### src/rtl/mem_stage_pkg.sv
// Shared types and constants for the MEM pipeline stage.
package mem_stage_pkg;

  typedef enum logic {
    IDLE = 1'b0,
    BUSY = 1'b1
  } state_e;

  localparam int unsigned ERR_ALIGN   = 0;
  localparam int unsigned ERR_TIMEOUT = 1;

  localparam logic [31:0] ZERO32 = '0;

  // One spare bit so TIMEOUT-1 always fits, including TIMEOUT=1.
  function automatic int unsigned ctr_width(input int unsigned timeout);
    return $clog2(timeout) + 1;
  endfunction

endpackage

### src/rtl/mem_timeout_ctr.sv
// Counts BUSY cycles without an acknowledge; expire flags the last allowed cycle.
module mem_timeout_ctr
  import mem_stage_pkg::*;
#(
  parameter int unsigned TIMEOUT = 16
) (
  input  logic clk,
  input  logic rst,
  input  logic clear,
  input  logic enable,
  output logic expire
);

  localparam int unsigned CW = ctr_width(TIMEOUT);

  logic [CW-1:0] count_q, count_d;

  assign expire = (count_q == CW'(TIMEOUT - 1));

  always_comb begin
    count_d = count_q;
    if (clear) begin
      count_d = '0;
    end else if (enable && !expire) begin
      count_d = count_q + 1'b1;
    end
  end

  always_ff @(posedge clk) begin
    if (!rst) begin
      count_q <= '0;
    end else begin
      count_q <= count_d;
    end
  end

endmodule

### src/rtl/mem_access_stage.sv
// MEM stage: issues data-memory loads/stores with ack wait and timeout,
// stalls upstream while busy, and hands retired fields to MEM/WB.
module mem_access_stage
  import mem_stage_pkg::*;
#(
  parameter int unsigned TIMEOUT = 16,
  parameter int unsigned DATA_W  = 32
) (
  input  logic              clk,
  input  logic              rst,
  input  logic              valid_in,
  input  logic              memR_in,
  input  logic              memW_in,
  input  logic [DATA_W-1:0] aluOut_in,
  input  logic [DATA_W-1:0] wrData_in,
  input  logic [4:0]        gprDes_in,
  input  logic              regW_in,
  input  logic              memToR_in,
  output logic              stall,
  output logic              dm_req,
  output logic              dm_we,
  output logic [DATA_W-1:0] dm_addr,
  output logic [DATA_W-1:0] dm_wdata,
  input  logic              dm_ack,
  input  logic [DATA_W-1:0] dm_rdata,
  output logic [4:0]        gprDes_out,
  output logic [DATA_W-1:0] aluOut_out,
  output logic [DATA_W-1:0] memOut_out,
  output logic              regW_out,
  output logic              memToR_out,
  output logic              mwWrite,
  output logic [1:0]        err
);

  state_e            state_q, state_d;
  logic [4:0]        hold_gpr_q, hold_gpr_d;
  logic              hold_regw_q, hold_regw_d;
  logic              hold_mtr_q, hold_mtr_d;
  logic              hold_load_q, hold_load_d;
  logic              req_q, req_d;
  logic              we_q, we_d;
  logic [DATA_W-1:0] addr_q, addr_d;
  logic [DATA_W-1:0] wdata_q, wdata_d;
  logic [4:0]        gpr_q, gpr_d;
  logic [DATA_W-1:0] alu_q, alu_d;
  logic [DATA_W-1:0] mem_q, mem_d;
  logic              regw_q, regw_d;
  logic              mtr_q, mtr_d;
  logic              mw_q, mw_d;
  logic [1:0]        err_q, err_d;
  logic              ctr_clear, ctr_en, expire;
  logic              is_mem, misaligned;

  assign is_mem     = memR_in | memW_in;
  assign misaligned = (aluOut_in[1:0] != 2'b00);

  mem_timeout_ctr #(.TIMEOUT(TIMEOUT)) u_timeout (
    .clk    (clk),
    .rst    (rst),
    .clear  (ctr_clear),
    .enable (ctr_en),
    .expire (expire)
  );

  always_comb begin
    state_d     = state_q;
    hold_gpr_d  = hold_gpr_q;
    hold_regw_d = hold_regw_q;
    hold_mtr_d  = hold_mtr_q;
    hold_load_d = hold_load_q;
    req_d       = req_q;
    we_d        = we_q;
    addr_d      = addr_q;
    wdata_d     = wdata_q;
    gpr_d       = gpr_q;
    alu_d       = alu_q;
    mem_d       = mem_q;
    regw_d      = regw_q;
    mtr_d       = mtr_q;
    mw_d        = 1'b0;
    err_d       = err_q;
    stall       = 1'b0;
    ctr_clear   = 1'b0;
    ctr_en      = 1'b0;

    unique case (state_q)
      IDLE: begin
        ctr_clear = 1'b1;
        if (valid_in) begin
          if (!is_mem || misaligned) begin
            gpr_d  = gprDes_in;
            alu_d  = aluOut_in;
            mem_d  = '0;
            regw_d = regW_in & ~is_mem;
            mtr_d  = memToR_in;
            mw_d   = 1'b1;
            if (is_mem) err_d[ERR_ALIGN] = 1'b1;
          end else begin
            stall       = 1'b1;
            hold_gpr_d  = gprDes_in;
            hold_regw_d = regW_in;
            hold_mtr_d  = memToR_in;
            hold_load_d = memR_in & ~memW_in;
            req_d       = 1'b1;
            we_d        = memW_in;
            addr_d      = aluOut_in;
            wdata_d     = wrData_in;
            state_d     = BUSY;
          end
        end
      end
      BUSY: begin
        ctr_en = ~dm_ack;
        // dm_addr doubles as the held ALU result for retirement.
        if (dm_ack || expire) begin
          gpr_d   = hold_gpr_q;
          alu_d   = addr_q;
          mtr_d   = hold_mtr_q;
          mw_d    = 1'b1;
          req_d   = 1'b0;
          state_d = IDLE;
          if (dm_ack) begin
            mem_d  = hold_load_q ? dm_rdata : '0;
            regw_d = hold_regw_q;
          end else begin
            mem_d              = '0;
            regw_d             = 1'b0;
            err_d[ERR_TIMEOUT] = 1'b1;
          end
        end else begin
          stall = 1'b1;
        end
      end
      default: state_d = IDLE;
    endcase
  end

  always_ff @(posedge clk) begin
    if (!rst) begin
      state_q     <= IDLE;
      hold_gpr_q  <= '0;
      hold_regw_q <= 1'b0;
      hold_mtr_q  <= 1'b0;
      hold_load_q <= 1'b0;
      req_q       <= 1'b0;
      we_q        <= 1'b0;
      addr_q      <= '0;
      wdata_q     <= '0;
      gpr_q       <= '0;
      alu_q       <= '0;
      mem_q       <= '0;
      regw_q      <= 1'b0;
      mtr_q       <= 1'b0;
      mw_q        <= 1'b0;
      err_q       <= '0;
    end else begin
      state_q     <= state_d;
      hold_gpr_q  <= hold_gpr_d;
      hold_regw_q <= hold_regw_d;
      hold_mtr_q  <= hold_mtr_d;
      hold_load_q <= hold_load_d;
      req_q       <= req_d;
      we_q        <= we_d;
      addr_q      <= addr_d;
      wdata_q     <= wdata_d;
      gpr_q       <= gpr_d;
      alu_q       <= alu_d;
      mem_q       <= mem_d;
      regw_q      <= regw_d;
      mtr_q       <= mtr_d;
      mw_q        <= mw_d;
      err_q       <= err_d;
    end
  end

  assign dm_req     = req_q;
  assign dm_we      = we_q;
  assign dm_addr    = addr_q;
  assign dm_wdata   = wdata_q;
  assign gprDes_out = gpr_q;
  assign aluOut_out = alu_q;
  assign memOut_out = mem_q;
  assign regW_out   = regw_q;
  assign memToR_out = mtr_q;
  assign mwWrite    = mw_q;
  assign err        = err_q;

endmodule

### config.mk
export PLATFORM = ihp-sg13g2
export DESIGN_NAME = mem_access_stage
export DESIGN_NICKNAME = d
export VERILOG_FILES = /design/src/rtl/mem_stage_pkg.sv /design/src/rtl/mem_timeout_ctr.sv /design/src/rtl/mem_access_stage.sv
export SDC_FILE = /design/constraint.sdc
export NUM_CORES = 1
export LEC_CHECK = 0
export ABC_AREA = 1
export BUFFER_PORTS_ARGS = -buffer_cell sg13g2_buf_2
export CAP_MARGIN = 20
export CORE_UTILIZATION = 52
export DETAILED_ROUTE_END_ITERATION = 16
export PLACE_DENSITY = 0.82
export SYNTH_ARGS = -nofsm -noshare
export SYNTH_HDL_FRONTEND = slang
export SYNTH_SLANG_ARGS = --single-unit
### constraint.sdc
create_clock -name clk -period 1.2 [get_ports clk]
set_input_delay 0 -clock clk [delete_from_list [all_inputs] [get_ports clk]]
set_output_delay 0 -clock clk [all_outputs]
set_load 0.01 [all_outputs]
==> results.sh, run 1 <==
export IMPL_grt_setup_unrepaired="no"
export IMPL_post_route_drc_count=0
export IMPL_yosysSeqAreaShare=0.562
export IMPL_globalplace_congestion=0.616
export IMPL_hold_path_class="in2reg"
export IMPL_root_buffer="buf_8"
export IMPL_tns_ps=0
export IMPL_drive_gt1_frac=0.238
export IMPL_antenna_cells=0
export IMPL_reg2regPathDepth=7
export IMPL_hp_start="valid_in"
export IMPL_grtUsageTotal=0.136
export IMPL_synth_top_area_share=0.562
export IMPL_relSlewSlack=0.925
export IMPL_ys_seq_elements=154
export IMPL_status="finished, violations left"
export IMPL_dr_pass1_iters=5
export IMPL_cts_tree="built"
export IMPL_max_vdd_ir_drop_uv=13600
export IMPL_cp_data_required_time_ps=1420
export IMPL_grt_pass1_wl_um=58800
export IMPL_syn_to_final_growth_pct=52.6
export IMPL_skew_ps=17.4
export IMPL_post_drt_wl_per_cell_um=26.9
export IMPL_grt_pass1_vias=7746
export IMPL_synth_area_leader_cell="dfrbpq_1"
export IMPL_drv_fanout=1
export IMPL_slew_viol_final=0
export IMPL_initial_core_util=0.527
export IMPL_yosysWarningCount=1
export IMPL_antenna_found_initial=0
export IMPL_cts_num_sinks=154
export IMPL_holdPathStages=5
export IMPL_syn_area_per_cell_sq_um=15.6
export IMPL_cp_startpoint="memW_in"
export IMPL_yosys_top_cells_area="dfrbpq_1, a21oi_1, nand2_1"
export IMPL_finalSetupViolations=0
export IMPL_worst_slew_pin_slew_ps=189
export IMPL_fill_cells=918
export IMPL_netlist_instances=859
export IMPL_crit_type="in2reg"
export IMPL_timing_fmax_ghz=0.833
export IMPL_cts_max_path_buffers=3
export IMPL_synthFlopType="dfrbpq_1"
export IMPL_clk_pin_slew_worst_paths_ps=30
export IMPL_power_density_mw_per_mm2=704
export IMPL_clk_latency_ps=370
export IMPL_yosysMostFrequentCell="dfrbpq_1"
export IMPL_cp_max_fo=8
export IMPL_cts_buffers=49
export IMPL_core_sq_mm=0.0255
export IMPL_start_kind="input port"
export IMPL_leakage_nw=509
export IMPL_seqCellArea_sq_mm=0.00755
export IMPL_regToRegStartpoint="state_q"
export IMPL_hpwlAfterDp_um=24800
export IMPL_arrival_ps=1420
export IMPL_grt_ovfl_total=0
export IMPL_cp_end_kind="flop"
export IMPL_synth_cell_type_count=23
export IMPL_die_w_um=196
export IMPL_die_y_um=196
export IMPL_final_util=0.804
export IMPL_num_vias=8215
export IMPL_antenna_left=0
export IMPL_ios=250
export IMPL_io_buffer_count=249
export IMPL_ys_top_cells_by_count="dfrbpq_1, a21oi_1, inv_1, nand2_1, nor2b_1"
export IMPL_via_per_inst=5.57
export IMPL_dr_first_iter_drc_count=621
export IMPL_period_share=1.00
export IMPL_tap_cells=0
export IMPL_failed_checks="max-fanout violations"
export IMPL_maxCapViolCount=0
export IMPL_nNetsFinal=1580
export IMPL_grt_start_max_net_pins=17
export IMPL_htreeDepth=5
export IMPL_post_route_min_period_ps=1200
export IMPL_multi_input_area_sq_mm=0.00450
export IMPL_wirelength_um=39600
export IMPL_final_hold_viol_count=0
export IMPL_mappedNetlistArea_sq_mm=0.0134
export IMPL_rows=42
export IMPL_fp_dieArea_sq_mm=0.0383
-- layout make-up --
type                    count  area share
multi-input cells         516       0.220
tie cells                 154      0.0546
inverters                 121      0.0322
clock buffers              49      0.0735
repair buffers            475       0.249
clock inverters             6     0.00160
flip-flops and latches    154       0.369
-- metal layers --
| metal | wire length, um | track usage |
|---|---|---|
| Metal5 | 3 | 0 |
| Metal4 | 3410 | 0.0132 |
| Metal3 | 14900 | 0.175 |
| Metal2 | 21300 | 0.380 |
-- sequential cells by signal, indices dropped and copies added, names as in the netlist, 2 cells and up --
register / cells
aluOut_out: 32
dm_addr: 32
dm_wdata: 32
memOut_out: 32
gprDes_out: 5
hold_gpr_q: 5
u_timeout.count_q: 5
err: 2
-- cell usage in the layout (no fill, tap or decap), drive strengths merged --
cell / Yosys / layout
nand3: 73 / 73
a22oi: 2 / 2
a21oi: 148 / 148
o21ai: 70 / 70
nor3: 2 / 2
nor2b: 78 / 78
nand4: 2 / 2
inv: 121 / 127
and3: 2 / 2
nand2b: 1 / 1
dfrbpq: 154 / 154
nor2: 12 / 12
nand2: 125 / 125
buf: 67 / 415
dlygate4sd3: 0 / 109
tiehi: 1 / 154
or2: 1 / 1
-- stage by stage --
step	hold slack [ps]	total power [mW]	instances	setup WS [ps]	cell area, sq um
floorplan	112	7.90	1012	288	14500
global placement	178	8.32	1305	108	17000
detailed placement	182	8.35	1305	46.0	17000
CTS	51.9	14.3	1471	16.5	20400
global route	74.8	14.8	1475	1.04	20500
finish	79.0	14.4	1475	0.146	20500
-- final timing paths --
path,to,slack [ps]
min,dm_wdata[26],80
min reg2reg,hold_gpr_q[1],290
max reg2reg,memOut_out[19],50
max,memOut_out[19],0.1
-- worst max-delay path, stage by stage --
cell	delay, ps
dlygate4sd3_1	350
buf_2	90
nor2_2	60
nor3_2	110
nand2b_1	120
buf_1	130
buf_2	140
buf_2	140
nand3_1	130
a21oi_1	160
-- cell families (layout without fill, tap and decap cells) --
group,after synthesis,count (layout),share of synthesized area
flops,154,154,0.562
compound gates,220,220,0.149
other cells,1,154,0.000541
simple gates,296,296,0.185
buf+inv,188,651,0.103
-- report_power, final --
part           internal [mW]  switching (mW)  total, mW
Combinational          0.643           0.641       1.28
Clock                   3.97            1.83       5.80
Sequential              7.23          0.0891       7.32
-- repair_timing --
item	in CTS	in global routing
hold buffers	109	0
cloned	0	0
pin swaps	1	0
endpoints found under the setup margin	1	54
gates resized for setup	8	24
setup buffers	2	4
hold endpoints to repair	150	0
Power figures use the tool's default switching activity.
==> run 2, diff against run 1 <==
- BUFFER_PORTS_ARGS: -buffer_cell sg13g2_buf_2 -> not set
- CORE_UTILIZATION: 52 -> 60
- DONT_BUFFER_PORTS: not set -> 1
- PLACE_DENSITY: 0.82 -> 0.8
==> results.sh, run 2 (same netlist as run 1, synthesis figures left out) <==
export IMPL_io_buffer_count=0
export IMPL_skew_ps=13.7
export IMPL_hp_start="rst"
export IMPL_antenna_found_initial=0
export IMPL_drive_gt1_frac=0.0935
export IMPL_failed_checks="negative hold slack, max-fanout violations"
export IMPL_relSlewSlack=0.886
export IMPL_seqCellArea_sq_mm=0.00755
export IMPL_sw_frac_of_total=0.173
export IMPL_cts_tree="built"
export IMPL_final_common_cell="tiehi"
export IMPL_clk_latency_ps=380
export IMPL_drv_fanout=1
export IMPL_power_switching_mw=2.43
export IMPL_nNetsFinal=1314
export IMPL_initial_core_util=0.610
export IMPL_globalplace_congestion=0.571
export IMPL_r2r_end="dm_addr[16]"
export IMPL_cp_max_fo=7
export IMPL_placed_cells=1032
export IMPL_setup_ws_ps=61.2
export IMPL_pwr_share_seq=0.526
export IMPL_syn_to_final_growth_pct=35.2
export IMPL_grt_start_max_net_pins=113
export IMPL_clk_pin_slew_worst_paths_ps=30
export IMPL_final_hold_viol_count=113
export IMPL_arrival_ps=1380
export IMPL_htreeDepth=5
export IMPL_grt_ovfl_total=0
export IMPL_antenna_cells=0
export IMPL_core_sq_mm=0.0220
export IMPL_cp_data_required_time_ps=1440
export IMPL_cp_end_kind="flop"
export IMPL_wirelength_metal2_um=18500
export IMPL_wl_metal3_um=13700
export IMPL_ff2ff_setup_slack_ps=60
export IMPL_layoutNonFillerInstCount=1209
export IMPL_start_kind="flop"
export IMPL_pwr_share_comb=0.063
export IMPL_postLayoutCellArea_sq_mm=0.0181
export IMPL_dp_slack_ps=20.4
export IMPL_period_share=0.949
export IMPL_root_buffer="buf_8"
export IMPL_cts_buffers=49
export IMPL_maxCapViolCount=0
export IMPL_fill_cells=750
export IMPL_rows=39
export IMPL_critPathCapture="dm_addr[16]"
export IMPL_dr_pass1_iters=5
export IMPL_internal_power_mw=11.7
export IMPL_hold_path_class="in2reg"
export IMPL_grt_pass1_wl_um=50900
export IMPL_ios=250
export IMPL_regToRegStartpoint="state_q"
export IMPL_crit_type="reg2reg"
export IMPL_wirelength_um=34500
export IMPL_via_per_inst=5.84
export IMPL_max_vdd_ir_drop_uv=12900
export IMPL_reg2regPathDepth=8
export IMPL_hold_slack_ps=-265
export IMPL_die_w_um=185
export IMPL_fp_dieArea_sq_mm=0.0341
export IMPL_grtUsageTotal=0.134
export IMPL_tap_cells=0
export IMPL_grt_setup_unrepaired="yes"
export IMPL_dr_first_iter_drc_count=558
export IMPL_post_route_min_period_ps=1140
export IMPL_cts_max_path_buffers=3
export IMPL_antenna_left=0
export IMPL_tns_ps=0
export IMPL_finalSetupViolations=0
export IMPL_power_density_mw_per_mm2=777
export IMPL_hpwlAfterDp_um=21500
export IMPL_cp_startpoint="state_q"
export IMPL_post_route_drc_count=0
export IMPL_worst_slew_pin_slew_ps=286
export IMPL_cts_num_sinks=154
export IMPL_timing_fmax_ghz=0.878
export IMPL_post_drt_wl_per_cell_um=28.5
export IMPL_leakage_nw=409
export IMPL_wl_metal4_um=2300
export IMPL_final_cell_mix="tiehi, dfrbpq_1, a21oi_1, inv_1, nand2_1"
export IMPL_die_y_um=185
export IMPL_p_clk_frac=0.411
export IMPL_num_vias=7062
export IMPL_multi_input_area_sq_mm=0.00451
export IMPL_status="finished, violations left"
export IMPL_dpl_instance_area_sq_mm=0.0146
export IMPL_grt_pass1_vias=6720
export IMPL_slew_viol_final=0
export IMPL_cts_hold_repair_buffers=113
run 2: cell type report:
type,count,share of cell area
timing repair buffer,209,0.152
sequential,154,0.416
inverter,121,0.0363
multi-input combinational,516,0.249
clock inverter,6,0.00180
tie,154,0.0616
clock buffer,49,0.0829
run 2: repair_timing:
item	4_1_cts	5_1_grt
resized for setup	1	26
endpoints found under the hold margin	154	109
setup buffers	1	11
pin swaps	0	0
setup endpoints to repair	4	63
run 2: metrics by stage:
step | utilization | power (mW)
final | 0.824 | 14.1
after global routing | 0.824 | 14.4
after CTS | 0.819 | 14.0
after detailed placement | 0.664 | 8.05
after global placement | 0.664 | 8.03
after floorplan | - | 7.90
run 2: how the worst min path moves through the flow:
stage | to | slack, ps | depth (start not counted)
after CTS | memToR_out | -250 | 2
after global routing | dm_wdata[4] | -230 | 2
after detailed placement | memOut_out[0] | 120 | 2
after floorplan | dm_addr[29] | 110 | 2
final | dm_wdata[4] | -270 | 2
after global placement | memOut_out[29] | 120 | 2
run 2: power by group through the flow:
stage | Clock (mW) | Combinational, mW | Sequential, mW
floorplan | 0 | 0.508 | 7.40
global placement | 0 | 0.561 | 7.46
detailed placement | 0 | 0.575 | 7.47
CTS | 5.75 | 0.825 | 7.42
global route | 6.03 | 0.980 | 7.43
finish | 5.79 | 0.889 | 7.41
run 2: worst max-delay path, cell delays in order (launching register included):
cell      delay (ps)
dfrbpq_2         210
nor2b_2           90
nand2_2          120
buf_8            120
buf_1             80
buf_4            100
buf_1            110
o21ai_1          130
a21oi_1           60
run 2: layer usage:
metal,share of wire,GRT usage
Metal2,0.54,0.357
Metal3,0.40,0.185
Metal4,0.067,0.0138
Metal5,0.00041,0
==> run 3, diff against run 2 <==
- CORE_UTILIZATION: 60 -> 56
- PLACE_DENSITY: 0.8 -> 0.78
- clock period: 1.2 -> 0.95 ns (I/O delays scaled with it)
==> results.sh, run 3 (same netlist as run 1, synthesis figures left out) <==
export IMPL_crit_type="reg2reg"
export IMPL_grt_setup_unrepaired="yes"
export IMPL_hold_path_class="in2reg"
export IMPL_antenna_found_initial=0
export IMPL_grt_pass1_vias=6808
export IMPL_antenna_left=0
export IMPL_fp_dieArea_sq_mm=0.0360
export IMPL_clk_pin_slew_worst_paths_ps=30
export IMPL_globalplace_congestion=0.570
export IMPL_cts_buffers=49
export IMPL_nNetsFinal=1356
export IMPL_holdPathStages=2
export IMPL_drv_fanout=1
export IMPL_dr_pass1_iters=5
export IMPL_tap_cells=0
export IMPL_cp_data_required_time_ps=1190
export IMPL_die_y_um=190
export IMPL_hp_start="rst"
export IMPL_drive_gt1_frac=0.152
export IMPL_pwr_share_comb=0.079
export IMPL_post_route_min_period_ps=1100
export IMPL_cts_max_path_buffers=3
export IMPL_reg2regPathDepth=11
export IMPL_cp_end_kind="flop"
export IMPL_ios=250
export IMPL_max_vdd_ir_drop_uv=29000
export IMPL_final_util=0.864
export IMPL_wirelength_um=36600
export IMPL_post_drt_wl_per_cell_um=29.3
export IMPL_pwr_share_seq=0.518
export IMPL_setup_ws_ps=-151
export IMPL_dr_first_iter_drc_count=629
export IMPL_dp_slack_ps=-206
export IMPL_hold_slack_ps=-255
export IMPL_ff2ff_setup_slack_ps=-150
export IMPL_skew_ps=5.16
export IMPL_final_hold_viol_count=116
export IMPL_p_clk_frac=0.403
export IMPL_clk_latency_ps=370
export IMPL_cts_num_sinks=154
export IMPL_htreeDepth=5
export IMPL_relSlewSlack=0.927
export IMPL_period_share=1.16
export IMPL_syn_to_final_growth_pct=50.0
export IMPL_worst_slew_pin_slew_ps=184
export IMPL_leakage_nw=421
export IMPL_slew_viol_final=0
export IMPL_timing_fmax_ghz=0.908
export IMPL_r2r_end="memOut_out[25]"
export IMPL_layoutNonFillerInstCount=1251
export IMPL_rows=40
export IMPL_failed_checks="negative hold slack, max-fanout violations, negative setup slack"
export IMPL_regToRegStartpoint="u_timeout.count_q[1]"
export IMPL_min_delay_worst_endpoint="dm_wdata[4]"
export IMPL_grt_ovfl_total=0
export IMPL_io_buffer_count=0
export IMPL_start_kind="flop"
export IMPL_final_cell_mix="tiehi, dfrbpq_1, a21oi_1, inv_1, dlygate4sd3_1"
export IMPL_die_w_um=190
export IMPL_hpwlAfterDp_um=22300
export IMPL_core_sq_mm=0.0233
export IMPL_root_buffer="buf_8"
export IMPL_power_switching_mw=3.13
export IMPL_post_route_drc_count=0
export IMPL_via_per_inst=5.84
export IMPL_num_vias=7309
export IMPL_grtUsageTotal=0.127
export IMPL_arrival_ps=1340
export IMPL_placed_cells=1055
export IMPL_finalSetupViolations=94
export IMPL_sw_frac_of_total=0.173
export IMPL_cts_tree="built"
export IMPL_cp_max_fo=5
export IMPL_antenna_cells=0
export IMPL_maxCapViolCount=0
export IMPL_status="finished, violations left"
export IMPL_initial_core_util=0.576
export IMPL_final_common_cell="tiehi"
export IMPL_internal_power_mw=15.0
export IMPL_power_density_mw_per_mm2=899
export IMPL_grt_start_max_net_pins=113
export IMPL_grt_pass1_wl_um=51700
## run 3: stage by stage
step	power, mW	instance area [sq um]	TNS, ps
3_5_place_dp	10.2	15100	-7230
3_3_place_gp	10.2	15100	-1710
6_report	18.1	20100	-7220
2_1_floorplan	9.98	14500	0
5_1_grt	18.6	20100	-13830
4_1_cts	17.9	19000	-2870
## run 3: power by group through the flow
stage	clock network [mW]	logic, mW	registers (mW)
after floorplan	0	0.642	9.34
after global placement	0	0.779	9.43
after detailed placement	0	0.805	9.44
after CTS	7.30	1.21	9.37
after global routing	7.65	1.55	9.39
final	7.28	1.44	9.37
## run 3: critical path, cell delays in order (launching register included)
cell and delay (ps):
dfrbpq_2 190, nand2_2 60, nor2_2 70, nand2_2 70
nand2_2 50, nand2_2 80, buf_8 120, buf_2 90
buf_8 80, buf_1 70, nand3_1 40, a21oi_1 70
## run 3: worst max-delay path by stage
stage	from	to	cells after the start	slack, ps
finish	u_timeout.count_q[1]	memOut_out[25]	11	-150
global route	u_timeout.count_q[1]	aluOut_out[11]	11	-230
CTS	u_timeout.count_q[1]	stall	7	-90
detailed placement	u_timeout.count_q[1]	aluOut_out[28]	11	-210
global placement	u_timeout.count_q[2]	aluOut_out[13]	10	-50
floorplan	u_timeout.count_q[2]	aluOut_out[25]	10	40
## run 3: layer usage
metal | global-route usage | part of all wire | routed length (um) | vias up
Metal1 | - | - | - | 3507
Metal2 | 0.350 | 0.55 | 20000 | 3447
Metal3 | 0.173 | 0.38 | 14100 | 352
Metal4 | 0.00508 | 0.069 | 2520 | 3
Metal5 | 0 | 0.00076 | 28 | -
## run 3: repair_timing
item                                    in CTS  in global routing
gates resized for setup                     64                 95
hold buffers                               107                  3
endpoints found under the hold margin      153                118
endpoints found under the setup margin      92                138
cloned                                       0                  0
pin swaps                                    8                 29
setup buffers                               14                 20
## run 3: area by class of cell
class / instances / area [sq um]
clock buffer: 49 / 1500
fill: 680 / 3180
timing repair buffer: 251 / 4630
tie: 154 / 1120
clock inverter: 6 / 32.7
inverter: 121 / 673
multi-input combinational: 516 / 4610
sequential: 154 / 7550
